<file path="src/rtl/fir_stim_gen_if.sv">
// Control and sample-stream bundle between a stimulus controller and fir_stim_gen.
// The master drives the controls and observes the sample stream; the slave is the generator.
interface fir_stim_gen_if #(
    parameter int DATA_W = 8,
    parameter int DIV_W  = 8
);
    logic              ena;
    logic              start;
    logic              stop;
    logic [1:0]        mode;
    logic [DATA_W-1:0] amplitude;
    logic [DIV_W-1:0]  rate_div;
    logic [7:0]        length;
    logic [DATA_W-1:0] sample_out;
    logic              sample_valid;
    logic              busy;
    logic              done;

    modport master (
        output ena, start, stop, mode, amplitude, rate_div, length,
        input  sample_out, sample_valid, busy, done
    );

    modport slave (
        input  ena, start, stop, mode, amplitude, rate_div, length,
        output sample_out, sample_valid, busy, done
    );
endinterface

</file>
<file path="src/rtl/fir_stim_gen.sv">
// Impulse / step / ramp / LFSR stimulus source for the FIR sample input.
// The first sample is registered on the same edge that accepts start.
module fir_stim_gen #(
    parameter int                 DATA_W    = 8,
    parameter int                 DIV_W     = 8,
    parameter logic [DATA_W-1:0]  LFSR_SEED = 'hA5
) (
    input  logic          clk,
    input  logic          rst_n,
    fir_stim_gen_if.slave bus
);
    typedef enum logic [1:0] {S_IDLE, S_RUN, S_DONE} state_t;

    state_t            state, state_nxt;
    logic [1:0]        mode_l, mode_l_nxt;
    logic [DATA_W-1:0] amp_l, amp_l_nxt;
    logic [DIV_W-1:0]  div_l, div_l_nxt;
    logic [7:0]        len_l, len_l_nxt;
    logic [7:0]        idx, idx_nxt;
    logic [DIV_W-1:0]  div_cnt, div_cnt_nxt;
    logic [DATA_W-1:0] lfsr, lfsr_nxt;
    logic [DATA_W-1:0] ramp_acc, ramp_acc_nxt;
    logic [DATA_W-1:0] sample_r, sample_nxt;
    logic              valid_r, valid_nxt;

    // Fibonacci LFSR, taps x^8+x^6+x^5+x^4+1
    function automatic logic [DATA_W-1:0] lfsr_step(input logic [DATA_W-1:0] s);
        logic nb;
        nb = s[7] ^ s[5] ^ s[4] ^ s[3];
        return {s[DATA_W-2:0], nb};
    endfunction

    function automatic logic [DATA_W-1:0] first_sample(input logic [1:0] m,
                                                       input logic [DATA_W-1:0] a);
        logic [DATA_W-1:0] v;
        case (m)
            2'd0, 2'd1: v = a;
            2'd2:       v = '0;
            default:    v = LFSR_SEED;
        endcase
        return v;
    endfunction

    always_ff @(posedge clk or negedge rst_n) begin
        if (!rst_n) begin
            state    <= S_IDLE;
            mode_l   <= '0;
            amp_l    <= '0;
            div_l    <= '0;
            len_l    <= '0;
            idx      <= '0;
            div_cnt  <= '0;
            lfsr     <= LFSR_SEED;
            ramp_acc <= '0;
            sample_r <= '0;
            valid_r  <= 1'b0;
        end else begin
            state    <= state_nxt;
            mode_l   <= mode_l_nxt;
            amp_l    <= amp_l_nxt;
            div_l    <= div_l_nxt;
            len_l    <= len_l_nxt;
            idx      <= idx_nxt;
            div_cnt  <= div_cnt_nxt;
            lfsr     <= lfsr_nxt;
            ramp_acc <= ramp_acc_nxt;
            sample_r <= sample_nxt;
            valid_r  <= valid_nxt;
        end
    end

    always_comb begin
        state_nxt    = state;
        mode_l_nxt   = mode_l;
        amp_l_nxt    = amp_l;
        div_l_nxt    = div_l;
        len_l_nxt    = len_l;
        idx_nxt      = idx;
        div_cnt_nxt  = div_cnt;
        lfsr_nxt     = lfsr;
        ramp_acc_nxt = ramp_acc;
        sample_nxt   = sample_r;
        valid_nxt    = valid_r;
        if (bus.ena) begin
            valid_nxt = 1'b0;
            case (state)
                S_IDLE: begin
                    if (bus.start && !bus.stop) begin
                        state_nxt    = S_RUN;
                        mode_l_nxt   = bus.mode;
                        amp_l_nxt    = bus.amplitude;
                        div_l_nxt    = bus.rate_div;
                        len_l_nxt    = bus.length;
                        idx_nxt      = 8'd1;
                        div_cnt_nxt  = '0;
                        lfsr_nxt     = lfsr_step(LFSR_SEED);
                        ramp_acc_nxt = bus.amplitude;
                        sample_nxt   = first_sample(bus.mode, bus.amplitude);
                        valid_nxt    = 1'b1;
                    end
                end
                S_RUN: begin
                    if (bus.stop) begin
                        state_nxt  = S_IDLE;
                        sample_nxt = '0;
                    end else if (len_l != 8'd0 && idx == len_l) begin
                        state_nxt = S_DONE;
                    end else if (div_cnt == div_l) begin
                        // idx counts strobes already emitted; it wraps harmlessly when continuous
                        div_cnt_nxt = '0;
                        idx_nxt     = idx + 8'd1;
                        valid_nxt   = 1'b1;
                        case (mode_l)
                            2'd0: sample_nxt = '0;
                            2'd1: sample_nxt = amp_l;
                            2'd2: begin
                                sample_nxt   = ramp_acc;
                                ramp_acc_nxt = ramp_acc + amp_l;
                            end
                            default: begin
                                sample_nxt = lfsr;
                                lfsr_nxt   = lfsr_step(lfsr);
                            end
                        endcase
                    end else begin
                        div_cnt_nxt = div_cnt + 1'b1;
                    end
                end
                default: state_nxt = S_IDLE;
            endcase
        end
    end

    // Strobes are held while ena is low so each one is seen for exactly one enabled cycle
    assign bus.sample_out   = sample_r;
    assign bus.sample_valid = valid_r & bus.ena;
    assign bus.busy         = (state == S_RUN);
    assign bus.done         = (state == S_DONE) & bus.ena;
endmodule

</file>
<file path="src/flat_wrapper.sv">
// flat-port wrapper written by rule: the top's interface ports become plain ports
module fir_stim_gen_flat 
#(
    parameter int                 DATA_W    = 8,
    parameter int                 DIV_W     = 8,
    parameter logic [DATA_W-1:0]  LFSR_SEED = 'hA5
)
  (clk, rst_n, bus_ena, bus_start, bus_stop, bus_mode, bus_amplitude, bus_rate_div, bus_length, bus_sample_out, bus_sample_valid, bus_busy, bus_done);
  fir_stim_gen_if #(.DATA_W(DATA_W), .DIV_W(DIV_W)) bus_i ();
  input  logic clk;
  input  logic rst_n;
  input wire logic [$bits(bus_i.ena)-1:0] bus_ena;
  input wire logic [$bits(bus_i.start)-1:0] bus_start;
  input wire logic [$bits(bus_i.stop)-1:0] bus_stop;
  input wire logic [$bits(bus_i.mode)-1:0] bus_mode;
  input wire logic [$bits(bus_i.amplitude)-1:0] bus_amplitude;
  input wire logic [$bits(bus_i.rate_div)-1:0] bus_rate_div;
  input wire logic [$bits(bus_i.length)-1:0] bus_length;
  output wire logic [$bits(bus_i.sample_out)-1:0] bus_sample_out;
  output wire logic [$bits(bus_i.sample_valid)-1:0] bus_sample_valid;
  output wire logic [$bits(bus_i.busy)-1:0] bus_busy;
  output wire logic [$bits(bus_i.done)-1:0] bus_done;
  assign bus_i.ena = bus_ena;
  assign bus_i.start = bus_start;
  assign bus_i.stop = bus_stop;
  assign bus_i.mode = bus_mode;
  assign bus_i.amplitude = bus_amplitude;
  assign bus_i.rate_div = bus_rate_div;
  assign bus_i.length = bus_length;
  assign bus_sample_out = bus_i.sample_out;
  assign bus_sample_valid = bus_i.sample_valid;
  assign bus_busy = bus_i.busy;
  assign bus_done = bus_i.done;
  fir_stim_gen #(.DATA_W(DATA_W), .DIV_W(DIV_W), .LFSR_SEED(LFSR_SEED)) u_core (.clk(clk), .rst_n(rst_n), .bus(bus_i));
endmodule
</file>
<file path="config.mk">
export PLATFORM = asap7
export DESIGN_NAME = fir_stim_gen_flat
export DESIGN_NICKNAME = d
export VERILOG_FILES = /design/src/rtl/fir_stim_gen_if.sv /design/src/rtl/fir_stim_gen.sv /design/src/flat_wrapper.sv
export SDC_FILE = /design/constraint.sdc
export NUM_CORES = 1
export LEC_CHECK = 0
export BUFFER_PORTS_ARGS = -buffer_cell BUFx2_ASAP7_75t_R
export CAP_MARGIN = 20
export CORE_ASPECT_RATIO = 2
export CORE_MARGIN = 1.2
export CORE_UTILIZATION = 45
export CORNER = WC
export CTS_CLUSTER_DIAMETER = 30
export DETAILED_ROUTE_END_ITERATION = 7
export GPL_ROUTABILITY_DRIVEN = 0
export PLACE_DENSITY = 0.64
export RECOVER_POWER = 25
export SETUP_SLACK_MARGIN = 5.0
export SLEW_MARGIN = 10
export SYNTH_ARGS = -nofsm -noshare
export SYNTH_HDL_FRONTEND = slang
export SYNTH_SLANG_ARGS = --single-unit
</file>
<file path="constraint.sdc">
# times in ps, capacitances in fF
create_clock -name clk -period 700 [get_ports clk]
set_input_delay 70 -clock clk [delete_from_list [all_inputs] [get_ports clk]]
set_output_delay 70 -clock clk [all_outputs]
set_load 0.5 [all_outputs]
</file>
---- Word level (Yosys, flattened, before mapping) ----
Cells that the tools add are included.
Widths: inputs -> output; s select.
operators by class
  shifts and indexed selects .............. 0
  eq/ne operators ......................... 17
  multiply operators ...................... 0
  $add $sub $neg .......................... 3
  div/mod/pow operators ................... 0
  magnitude comparators ................... 0
  reductions and logical operators ........ 17
  bitwise gates (word level) .............. 5
  muxes and demuxes ....................... 38
operator list
  cell                 number
  $mux 8               22
  $pmux 8 s2           6
  $pmux 8 s3           1
  $add 8x1->8 const B  2
  $eq 8x8->1           2
  $reduce_and 7->1     2
  $reduce_and 5->1     2
  $add 8x8->8          1
  $reduce_bool 8->1    1
  $eq 2x1->1 const B   3
  $eq 2x2->1 const B   3
  $logic_not 2->1      3
  $mux 2               3
  $ne 2x1->1 const B   3
  $ne 2x2->1 const B   3
  $ne 3x2->1 const B   2
  $reduce_and 3->1     2
  $reduce_and 6->1     1
  $mux 1               4
  $pmux 2 s2           1
  $ne 3x3->1 const B   1
  $reduce_or 3->1      1
  $xor 1x1->1          3
  $and 1x1->1          2
  other kinds (5)      6
word-level totals
  logic and storage cells ................. 91
  memories ................................ 0
  bits of input ports ..................... 31
  memory bits (writable) .................. 0
  flip-flop bits (word level) ............. 69
  output and inout bits ................... 11
  bits in latches ......................... 0
  ROM bits ................................ 0

---- Logic depth before layout (Yosys ltp) ----
Gate-level depths: netlist of the first run.
  depth in word-level cells ............... 8
  depth in mapped cells ................... 9
  gate-level depth less buffers ........... 8

---- Least setup slack after synthesis of the first run ----
Ideal clock, no wire load.
  kind .................................... flip-flop to flip-flop
  from .................................... reg u_core.ramp_acc[0]
  to ...................................... reg u_core.ramp_acc[6]
  cell stages (with the launch flop) ...... 9
  path buffers ............................ 0
  setup slack ............................. 213.8 ps
  data required time ...................... 661.9 ps
  setup time .............................. 38.1 ps
  clock period less this slack ............ 486.2 ps
  data arrival time ....................... 448.0 ps
  path through ............................ DFFASRHQNx1 NOR2x1 FAx1 MAJx2 MAJx2 AO221x1 AND3x1 OA211x2 AOI211x1
between the ends
  cells in the longest elaborated chain, start to end .. 6
ends and longest elaborated chain
  what                    RTL line             RTL
  from (decl)             fir_stim_gen.sv:22   logic [DATA_W-1:0] ramp_acc, ramp_acc_nxt;
  from (signal assigned)  fir_stim_gen.sv:66   ramp_acc <= ramp_acc_nxt;
  $add 8x8->8             fir_stim_gen.sv:118  ramp_acc_nxt = ramp_acc + amp_l;
  $mux 8                  fir_stim_gen.sv:113  case (mode_l)
  $mux 8                  fir_stim_gen.sv:108  end else if (div_cnt == div_l) begin
  $mux 8                  fir_stim_gen.sv:106  end else if (len_l != 8'd0 && idx == len_l) begin
  $mux 8                  fir_stim_gen.sv:103  if (bus.stop) begin
  $pmux 8 s2              fir_stim_gen.sv:86   case (state)
No other way between the ends. The select of a mux whose other input is x is not followed.
A chain may end at the register's enable or synchronous reset.

---- Worst setup path in the final report of the first run ----
  from .................................... reg u_core.state[1]
  to ...................................... reg u_core.lfsr[7]
between the ends
  cells in the longest elaborated chain, start to end .. 3
  elaborated cells on any way between the ends .. 10
  classes of those cells .................. eq/ne: 6; mux: 1; reduce/logical: 3
ends and longest elaborated chain
  what                                                  RTL line            RTL
  from (decl)                                           fir_stim_gen.sv:14  state_t state, state_nxt;
  from (signal assigned)                                fir_stim_gen.sv:58  state <= state_nxt;
  $eq 2x1->1 / $logic_not 2->1 (equally long branches)  fir_stim_gen.sv:86
  $ne 2x2->1 (no source line) (tied with other cells)   n/a
  $reduce_and 7->1 (no source line)                     n/a
  to (signal assigned)                                  fir_stim_gen.sv:65  lfsr <= lfsr_nxt;
  to (decl)                                             fir_stim_gen.sv:21  logic [DATA_W-1:0] lfsr, lfsr_nxt;
Parallel ways exist; a longest one is shown, timed or not.

==> summary.txt, run 1 <==
Endpoint arrival time on the critical path: 646 ps
P per Cell Area: 4410 nW/um^2
Via Count: 4465
Pin count of the biggest net entering global routing: 47
# DRC: 0
Main synth FF type: DFFASRHQNx1_ASAP7_75t_R
Clk buf depth: 2
Number of H-tree branching levels: 3
Wirelength, routed: 1.36 mm
Proportion of power drawn by combinational gates: 39.9%
Source-to-sink clock delay at the later pin of the worst-skew pair: 94 ps
Final Util: 53.9%
Run status: complete, but fails checks
1st-iter DRT viols: 103
Start point of the critical path: u_core.state[1]
Number of clock sinks: 69
Layout cell share with drive strength beyond 1: 30.2%
Max-slew violations: 47
Reg clk slew, reported paths: 34 ps
Worst setup path class: reg2reg
Number of global-route vias before repair: 4357
Drt via density: 6.55
Average size of a mapped cell: 0.144 um^2
R2R setup slack: 118 ps
Worst voltage drop across the vdd grid: 1.75 mV
Layout Nets: 587
Largest clock skew in the final design: 6.97 ps
Top fanout value on the critical path: 23
Final standard cell area without fillers: 74.3 um^2
# IOs: 42
Residual overflow from global routing: 0
Path category of the worst min-delay check: in2reg
Summed instance area of the synthesized netlist: 63.7 um^2
Avg WL per Cell: 2.00 um
Setup repair after global routing missed its margin: false
Die height: 19.2 um
Capturing element of the worst setup path: u_core.lfsr[7]
Cell count after synthesis: 443
Die footprint: 208 um^2
Std cell rows: 61
Part of the Yosys area used for sequential elements: 41.0%
Crit path launch type: flip-flop
Worst reg2reg path endpoint: u_core.lfsr[7]
Fin. Hold Viols: 0
Placeable core area: 138 um^2
Sw power: 0.000122 W
DRT antenna net count: 0
Die width: 10.8 um
Number of buffers added by the clock tree synthesis step: 9
Sort of element at the end of the critical path: flip-flop
Final Power: 0.000327 W
Internal Dissipation: 0.000205 W
Required time of the critical path: 764 ps
Slew at the pin with the worst max-slew slack: 336 ps
Switching share of power: 37.2%
Root buffer selected by CTS: BUFx4_ASAP7_75t_R
Setup TNS: 0 ps
Relative max-transition margin: -5.13%
Synth cell types: 40
Portion of the clock cycle consumed by the worst path in the final layout: 83.2%
Leakage power figure: 660 nW
Sequential Power Share: 38.8%
Placed wire-length estimate after detailed placement: 1.04 mm
Effective utilization at floorplan: 46.2%
Yosys Warn Count: 1
Antenna diode count: 0
Share of power burned in the clock network: 21.3%
Cell count of the worst reg-to-reg path: 6
Flip-flop and latch count after synthesis: 69
Max capacitance violation total: 0
Global-route wire length before repair: 2.16 mm
Count of final setup violators: 0
Violated checks: slew limit
Final critical delay including setup and external delays: 582 ps
Proportion of synthesized flip-flops having asynchronous set or reset: 100%
Max Clock Freq: 1720 MHz
Commonest cells after routing, fill and taps aside: 69 x DFFASRHQNx1_ASAP7_75t_R, 69 x TIEHIx1_ASAP7_75t_R, 65 x BUFx2_ASAP7_75t_R
CTS tree: built
Area growth from synthesis to layout: 16.6%
PortBufs: 41
Resized cells post-CTS: 0
Cell area after placement: 71.2 um^2
Worst reg2reg path startpoint: u_core.state[1]
Overall Global Routing Usage: 8.35%
Drt pass-1 iters: 4
-- power by group through the flow --
stage / registers, W / clock network [W] / logic, W
6_report: 0.000127 / 0.0000697 / 0.000131
5_1_grt: 0.000129 / 0.0000732 / 0.000137
4_1_cts: 0.000127 / 0.0000701 / 0.000129
3_5_place_dp: 0.000129 / 0 / 0.000128
3_3_place_gp: 0.000129 / 0 / 0.000127
2_1_floorplan: 0.000115 / 0 / 0.000124
-- stage by stage --
stage          setup slack (ps)  cells  hold WS (ps)
2_1_floorplan               214    511          27.2
6_report                    118    682          5.31
5_1_grt                    95.0    682         0.447
3_3_place_gp                133    649          89.3
4_1_cts                     118    665         0.751
3_5_place_dp                123    649          91.7
-- synth_stat cells (4+ instances only) --
| cell type | n | area share, % |
|---|---|---|
| OAI21x1_ASAP7_75t_R | 13 | 2.4 |
| XNOR2x2_ASAP7_75t_R | 12 | 3.0 |
| AO21x1_ASAP7_75t_R | 61 | 8.4 |
| AND2x2_ASAP7_75t_R | 20 | 2.7 |
| AND5x1_ASAP7_75t_R | 4 | 0.73 |
| AOI211x1_ASAP7_75t_R | 5 | 1.4 |
| OAI22x1_ASAP7_75t_R | 9 | 2.1 |
| OR2x2_ASAP7_75t_R | 8 | 1.1 |
| INVx1_ASAP7_75t_R | 40 | 2.7 |
| AND4x1_ASAP7_75t_R | 5 | 0.80 |
| OR4x1_ASAP7_75t_R | 8 | 1.3 |
| AO22x1_ASAP7_75t_R | 15 | 3.1 |
| OR3x1_ASAP7_75t_R | 6 | 0.82 |
| AND3x1_ASAP7_75t_R | 19 | 2.6 |
| AO32x1_ASAP7_75t_R | 6 | 1.1 |
| NAND2x1_ASAP7_75t_R | 8 | 1.1 |
| AOI21x1_ASAP7_75t_R | 8 | 1.5 |
| DFFASRHQNx1_ASAP7_75t_R | 69 | 41 |
| NOR2x1_ASAP7_75t_R | 36 | 4.9 |
| MAJx2_ASAP7_75t_R | 5 | 1.0 |
| BUFx2_ASAP7_75t_R | 23 | 2.6 |
| XOR2x2_ASAP7_75t_R | 16 | 4.0 |
| OA211x2_ASAP7_75t_R | 6 | 1.1 |
| OA21x2_ASAP7_75t_R | 10 | 1.6 |
| BUFx3_ASAP7_75t_R | 6 | 0.82 |
-- worst max-delay path, stage by stage, from the launching register on --
cell and delay, ps:
DFFASRHQNx1_ASAP7_75t_R 147, NAND2x1_ASAP7_75t_R 55, AO211x2_ASAP7_75t_R 51, AO31x2_ASAP7_75t_R 58
AO21x2_ASAP7_75t_R 99, AO21x1_ASAP7_75t_R 83, AO32x1_ASAP7_75t_R 56
-- cells by family after synthesis --
| kind of cell | count (synthesis) | share of synthesized area (%) |
|---|---|---|
| AOI/OAI and AO/OA | 145 | 26.0 |
| and+or+nand+nor | 120 | 17.4 |
| buffers and inverters | 74 | 7.07 |
| DFF | 69 | 41.0 |
| xor gates and xnor gates | 28 | 7.05 |
| adders and majority gates | 6 | 1.35 |
| other | 1 | 0.0686 |
-- per-layer routing --
| layer | up-vias | routed length [um] | GRT usage (%) |
|---|---|---|---|
| M5 | 0 | 87 | 3.70 |
| M6 | 0 | 0 | 0 |
| M7 | - | 0 | 0 |
| M3 | 196 | 783 | 19.8 |
| M2 | 2521 | 415 | 14.5 |
| M4 | 53 | 77 | 2.06 |
| M1 | 1695 | - | - |
-- registers in the layout (all words and copies together), names as in the netlist --
signal and flops:
u_core.amp_l 8, u_core.state 2, u_core.valid_r 1, u_core.len_l 8, u_core.lfsr 8, u_core.div_l 8, u_core.ramp_acc 8, u_core.div_cnt 8
u_core.idx 8, u_core.mode_l 2, u_core.bus.sample_out 8
-- what timing repair did --
item	CTS	global route
hold endpoints to repair	0	17
setup buffers	0	0
hold buffers	0	17
-- cell type report --
cell class | instances | area (um^2)
multi-input cells | 299 | 33.0
well taps | 122 | 3.56
fillers | 801 | 63.6
clock buffers | 13 | 1.57
flip-flops and latches | 69 | 26.2
inverters | 42 | 1.87
tie cells | 69 | 3.02
clock inverters | 3 | 0.306
repair buffers | 65 | 4.78
-- worst min path at each step --
stage                               from              end  slack [ps]  depth (start not counted)
after detailed placement  u_core.lfsr[1]   u_core.lfsr[1]          92                          1
after floorplan                    rst_n   u_core.lfsr[0]          27                          0
after CTS                        bus_ena  u_core.state[1]         0.8                          2
final                      bus_length[7]  u_core.len_l[7]           5                          2
after global placement    u_core.lfsr[1]   u_core.lfsr[1]          89                          1
after global routing       bus_length[7]  u_core.len_l[7]         0.4                          2
Power figures use the tool's default switching activity.
==> run 2: changes to the inputs <==
==> constraint.sdc (replaced) <==
# times in ps, capacitances in fF
create_clock -name clk -period 555 [get_ports clk]
set_input_delay 55.5 -clock clk [delete_from_list [all_inputs] [get_ports clk]]
set_output_delay 55.5 -clock clk [all_outputs]
set_load 0.5 [all_outputs]
==> summary.txt, run 2 (synthesis gave the netlist of run 1 again) <==
Leakage power figure: 673 nW (+1.9%)
Via Count: 4623 (+3.5%)
Number of H-tree branching levels: 3 (unchanged)
Number of clock sinks: 69 (unchanged)
Std cell rows: 61 (unchanged)
Count of buffers added by post-CTS timing repair for setup: 0 (unchanged)
DRT antenna net count: 0 (unchanged)
Sum of M3 wire segment lengths after detailed routing: 813 um (+3.8%)
Top fanout value on the critical path: 4 (-83%)
Area taken by flip-flops and latches: 26.2 um^2 (unchanged)
Drt pass-1 iters: 4 (unchanged)
Fin. Hold Viols: 0 (unchanged)
Wirelength, routed: 1.38 mm (+1.0%)
Resized cells post-CTS: 0 (unchanged)
Setup TNS: 0 ps (unchanged)
Worst setup path class: reg2reg
Residual overflow from global routing: 0 (unchanged)
Die width: 10.8 um (unchanged)
Setup repair after global routing missed its margin: false
Area growth from synthesis to layout: 18.3%
Effective utilization at floorplan: 46.2% (unchanged)
Reg clk slew, reported paths: 34 ps (about the same)
# DRC: 0 (unchanged)
Hold buffers post-CTS: 26 (+26)
Sort of element at the end of the critical path: flip-flop
Run status: finished, final reports clean
Endpoint arrival time on the critical path: 572 ps (-74 ps)
Avg WL per Cell: 1.97 um (-1.7%)
CTS tree: built
Final critical delay including setup and external delays: 507 ps (-75.2 ps)
Layout Nets: 606 (+3.2%)
Max capacitance violation total: 0 (unchanged)
Placed wire-length estimate after detailed placement: 1.07 mm (+3.3%)
1st-iter DRT viols: 116 (+13%)
Source-to-sink clock delay at the later pin of the worst-skew pair: 92 ps (about the same)
Slew at the pin with the worst max-slew slack: 311 ps (-25.2 ps)
Layout cell share with drive strength beyond 1: 32.5% (+2.3 points)
Relative max-transition margin: 2.76% (+7.9 points)
Drt via density: 6.59 (+0.73%)
Worst voltage drop across the vdd grid: 1.46 mV (-16%)
Die footprint: 208 um^2 (unchanged)
Count of final setup violators: 0 (unchanged)
Max-slew violations: 0 (-100%)
Required time of the critical path: 620 ps (-144 ps)
Cell count after placement: 659 (+1.5%)
Hold Slack: 6.77 ps (+1.46 ps)
Antenna diode count: 0 (unchanged)
Placeable core area: 138 um^2 (unchanged)
Pin count of the biggest net entering global routing: 45 (-4.3%)
Number of buffers added by the clock tree synthesis step: 9 (unchanged)
Non-filler cells in the finished layout: 701 (+2.8%)
Final Util: 54.7% (+0.79 points)
Most common cell after layout, fill and taps aside: BUFx2_ASAP7_75t_R
Layout fillers: 779 (-2.7%)
Clk buf depth: 2 (unchanged)
Largest clock skew in the final design: 7.41 ps (+0.434 ps)
Root buffer selected by CTS: BUFx4_ASAP7_75t_R
Global-route wire length before repair: 2.15 mm (-0.65%)
M2 WL: 410 um (-1.2%)
Crit path launch type: flip-flop
# IOs: 42 (unchanged)
Number of global-route vias before repair: 4475 (+2.7%)
Max Clock Freq: 1970 MHz (+15%)
PortBufs: 41 (unchanged)
Area occupied by multi-input gates: 33.0 um^2 (unchanged)
Overall Global Routing Usage: 8.31% (-0.041 points)
P per Cell Area: 5370 nW/um^2 (+22%)
Path category of the worst min-delay check: in2reg
Routed wire length on M4: 74 um (-3.9%)
Portion of the clock cycle consumed by the worst path in the final layout: 91.4% (+8.2 points)
Die height: 19.2 um (unchanged)
Commonest cells after routing, fill and taps aside: 83 x BUFx2_ASAP7_75t_R, 69 x DFFASRHQNx1_ASAP7_75t_R, 69 x TIEHIx1_ASAP7_75t_R
[run 2: final timing paths]
path / slack, ps / cells after the start / from / endpoint
worst max-delay path: 48 / 8 / u_core.ramp_acc[0] / u_core.ramp_acc[6]
worst min-delay path: 7 / 3 / bus_stop / u_core.state[1]
worst max register to register: 48 / 8 / u_core.ramp_acc[0] / u_core.ramp_acc[6]
worst min register to register: 94 / 1 / u_core.lfsr[1] / u_core.lfsr[1]
max in group asynchronous: 312 / 3 / rst_n / u_core.state[1]
min in group asynchronous: 51 / 2 / rst_n / u_core.amp_l[2]
[run 2: power by group]
part	switching, W	total (W)	internal [W]
logic	0.0000811	0.000176	0.0000948
clock network	0.0000406	0.0000752	0.0000346
registers	0.0000291	0.000153	0.000124
total	0.000151	0.000405	0.000254
[run 2: worst max-delay path: stages (launching register included)]
cell and delay (ps):
DFFASRHQNx1_ASAP7_75t_R 124, NOR2x1_ASAP7_75t_R 45, FAx1_ASAP7_75t_R 47, MAJx2_ASAP7_75t_R 53, MAJx2_ASAP7_75t_R 46, AO221x1_ASAP7_75t_R 55
AND3x1_ASAP7_75t_R 35, OA211x2_ASAP7_75t_R 51, AOI211x1_ASAP7_75t_R 24
[run 2: layer usage]
| metal | vias to the layer above | global-route usage [%] | share of wire, % |
|---|---|---|---|
| M7 | - | 0 | 0 |
| M6 | 0 | 0 | 0 |
| M5 | 0 | 3.68 | 5.7 |
| M4 | 60 | 1.62 | 5.4 |
| M3 | 215 | 20.2 | 59 |
| M2 | 2615 | 14.2 | 30 |
| M1 | 1733 | - | - |
[run 2: cell type report]
type / instances / share of cell area, %
clock buffer: 13 / 1.78
clock inverter: 3 / 0.309
inverter: 42 / 2.48
multi-input combinational: 299 / 43.8
sequential: 69 / 34.7
tap: 122 / 4.72
tie: 69 / 4.00
timing repair buffer: 84 / 8.20
[run 2: through the flow]
stage / instance area, um^2 / worst slack, ps / total power (W)
final: 75.4 / 47.8 / 0.000405
after global routing: 75.4 / 37.1 / 0.000420
after CTS: 75.4 / 47.0 / 0.000407
after detailed placement: 71.9 / 48.0 / 0.000329
after global placement: 71.9 / 55.2 / 0.000328
after floorplan: 66.7 / 68.8 / 0.000302
==> run 3: changes to the inputs <==
--- a/config.mk
+++ b/config.mk
@@ -9,12 +9,12 @@
 export CAP_MARGIN = 20
 export CORE_ASPECT_RATIO = 2
 export CORE_MARGIN = 1.2
-export CORE_UTILIZATION = 45
+export CORE_UTILIZATION = 56
 export CORNER = WC
 export CTS_CLUSTER_DIAMETER = 30
 export DETAILED_ROUTE_END_ITERATION = 7
 export GPL_ROUTABILITY_DRIVEN = 0
-export PLACE_DENSITY = 0.64
+export PLACE_DENSITY = 0.76
 export RECOVER_POWER = 25
 export SETUP_SLACK_MARGIN = 5.0
 export SLEW_MARGIN = 10
==> summary.txt, run 3 (synthesis gave the netlist of run 1 again) <==
Run status: complete, but fails checks
Violated checks: slew limit
Drt via density: 6.64 (+0.71%)
R2R setup slack: 39 ps (-9 ps)
Max-slew violations: 48 (+48)
Cell depth of the worst hold path: 3 (unchanged)
Wirelength, routed: 1.34 mm (-2.5%)
Overall Global Routing Usage: 9.66% (+1.3 points)
Worst setup path class: reg2reg
Final Power: 0.000400 W (-1.2%)
M2 WL: 392 um (-4.4%)
Required time of the critical path: 619 ps (about the same)
Start point of the critical path: u_core.amp_l[0]
Worst voltage drop across the vdd grid: 1.49 mV (+2.2%)
Relative max-transition margin: -3.48% (-6.2 points)
Uppermost metal layer occupied by signal nets: M5
P per Cell Area: 5340 nW/um^2 (-0.68%)
Source-to-sink clock delay at the later pin of the worst-skew pair: 93 ps (about the same)
Die width: 9.94 um (-8.1%)
Final critical delay including setup and external delays: 516 ps (+9.11 ps)
DRT antenna net count: 0 (unchanged)
Sum of M3 wire segment lengths after detailed routing: 816 um (+0.37%)
Worst reg2reg path endpoint: u_core.ramp_acc[6]
Most common cell after layout, fill and taps aside: BUFx2_ASAP7_75t_R
Residual overflow from global routing: 0 (unchanged)
Number of global-route vias before repair: 4408 (-1.5%)
Std cell rows: 55 (-9.8%)
Slew at the pin with the worst max-slew slack: 331 ps (+20.0 ps)
CTS tree: built
Drt pass-1 iters: 4 (unchanged)
Sort of element at the end of the critical path: flip-flop
Die height: 17.5 um (-9.1%)
Largest clock skew in the final design: 7.29 ps (-0.120 ps)
Crit path launch type: flip-flop
Root buffer selected by CTS: BUFx4_ASAP7_75t_R
Top fanout value on the critical path: 5 (+1)
# DRC: 0 (unchanged)
Portion of the clock cycle consumed by the worst path in the final layout: 93.0% (+1.6 points)
Layout Nets: 607 (+0.17%)
Worst hold start: bus_ena
Routed wire length on M4: 77 um (+4.1%)
Worst reg2reg path startpoint: u_core.amp_l[0]
Cell count of the worst reg-to-reg path: 8 (unchanged)
Avg WL per Cell: 1.95 um (-0.84%)
Pin count of the biggest net entering global routing: 48 (+6.7%)
Endpoint arrival time on the critical path: 580 ps (+8 ps)
Fin. Hold Viols: 0 (unchanged)
Die footprint: 174 um^2 (-16%)
# IOs: 42 (unchanged)
Number of buffers added by the clock tree synthesis step: 9 (unchanged)
Resized cells post-CTS: 0 (unchanged)
Placed wire-length estimate after detailed placement: 1.04 mm (-2.8%)
Max Clock Freq: 1940 MHz (-1.8%)
Max capacitance violation total: 0 (unchanged)
Endpoint, Worst Hold: u_core.state[1]
Effective utilization at floorplan: 57.6% (+11 points)
Setup TNS: 0 ps (unchanged)
Path category of the worst min-delay check: in2reg
Hold buffers post-CTS: 26 (unchanged)
Reg clk slew, reported paths: 35 ps (about the same)
Setup repair after global routing missed its margin: false
PortBufs: 41 (unchanged)
Number of H-tree branching levels: 3 (unchanged)
Via Count: 4576 (-1.0%)
Layout cell share with drive strength beyond 1: 32.5% (unchanged)
1st-iter DRT viols: 101 (-13%)
Leakage power figure: 673 nW (about the same)
Commonest cells after routing, fill and taps aside: 81 x BUFx2_ASAP7_75t_R, 69 x DFFASRHQNx1_ASAP7_75t_R, 69 x TIEHIx1_ASAP7_75t_R
Clk buf depth: 2 (unchanged)
Count of buffers added by post-CTS timing repair for setup: 0 (unchanged)
Area growth from synthesis to layout: 17.7%
Placeable core area: 111 um^2 (-20%)
Count of final setup violators: 0 (unchanged)
Global-route wire length before repair: 2.12 mm (-1.3%)
Antenna diode count: 0 (unchanged)
Number of clock sinks: 69 (unchanged)
==> run 3: cell count changes in the layout (fill, tap and decap cells not counted), sizes merged <==
cell,delta
INV,+3
BUF,-3
==> run 3: how the worst max path moves through the flow <==
stage	slack, ps	endpoint	cells past startpoint
3_3_place_gp	44	u_core.ramp_acc[6]	8
6_report	39	u_core.ramp_acc[6]	8
3_5_place_dp	45	u_core.ramp_acc[6]	8
2_1_floorplan	69	u_core.ramp_acc[6]	8
5_1_grt	18	u_core.ramp_acc[6]	8
4_1_cts	38	u_core.ramp_acc[6]	8
==> run 3: through the flow <==
step / hold slack (ps) / cells / cell area, um^2 / worst slack (ps) / util, %
6_report: 11.7 / 689 / 75.0 / 38.7 / 67.8
3_5_place_dp: 89.0 / 647 / 71.6 / 44.5 / 64.7
4_1_cts: 1.05 / 688 / 74.9 / 38.5 / 67.7
3_3_place_gp: 88.9 / 647 / 71.6 / 44.4 / 64.7
2_1_floorplan: 12.7 / 511 / 66.7 / 68.8 / -
5_1_grt: 6.56 / 689 / 75.0 / 17.6 / 67.8
==> run 3: area by class of cell <==
cell class / count / area (um^2)
clock buffer: 9 / 0.919
clock inverter: 6 / 0.481
fill: 593 / 35.7
inverter: 42 / 1.87
multi-input combinational: 299 / 33.0
sequential: 69 / 26.2
tap: 110 / 3.21
tie: 69 / 3.02
timing repair buffer: 85 / 6.31
==> run 3: report_power, final <==
group / total [W] / internal (W) / leakage (nW) / switching, W
clock: 0.0000695 / 0.0000268 / 22.3 / 0.0000426
sequential: 0.000155 / 0.000124 / 155 / 0.0000308
combinational: 0.000176 / 0.0000949 / 495 / 0.0000802
==> run 3: worst max-delay path: stages (launching register included) <==
cell,delay [ps]
DFFASRHQNx1_ASAP7_75t_R,126
NOR2x1_ASAP7_75t_R,45
FAx1_ASAP7_75t_R,47
MAJx2_ASAP7_75t_R,54
MAJx2_ASAP7_75t_R,46
AO221x1_ASAP7_75t_R,57
AND3x1_ASAP7_75t_R,37
OA211x2_ASAP7_75t_R,52
AOI211x1_ASAP7_75t_R,22
==> run 3: per-layer routing <==
layer	vias up	track usage, %
M3	217	24.0
M2	2579	16.4
M5	0	3.48
M1	1734	-
M6	0	0
M7	-	0
M4	46	2.29
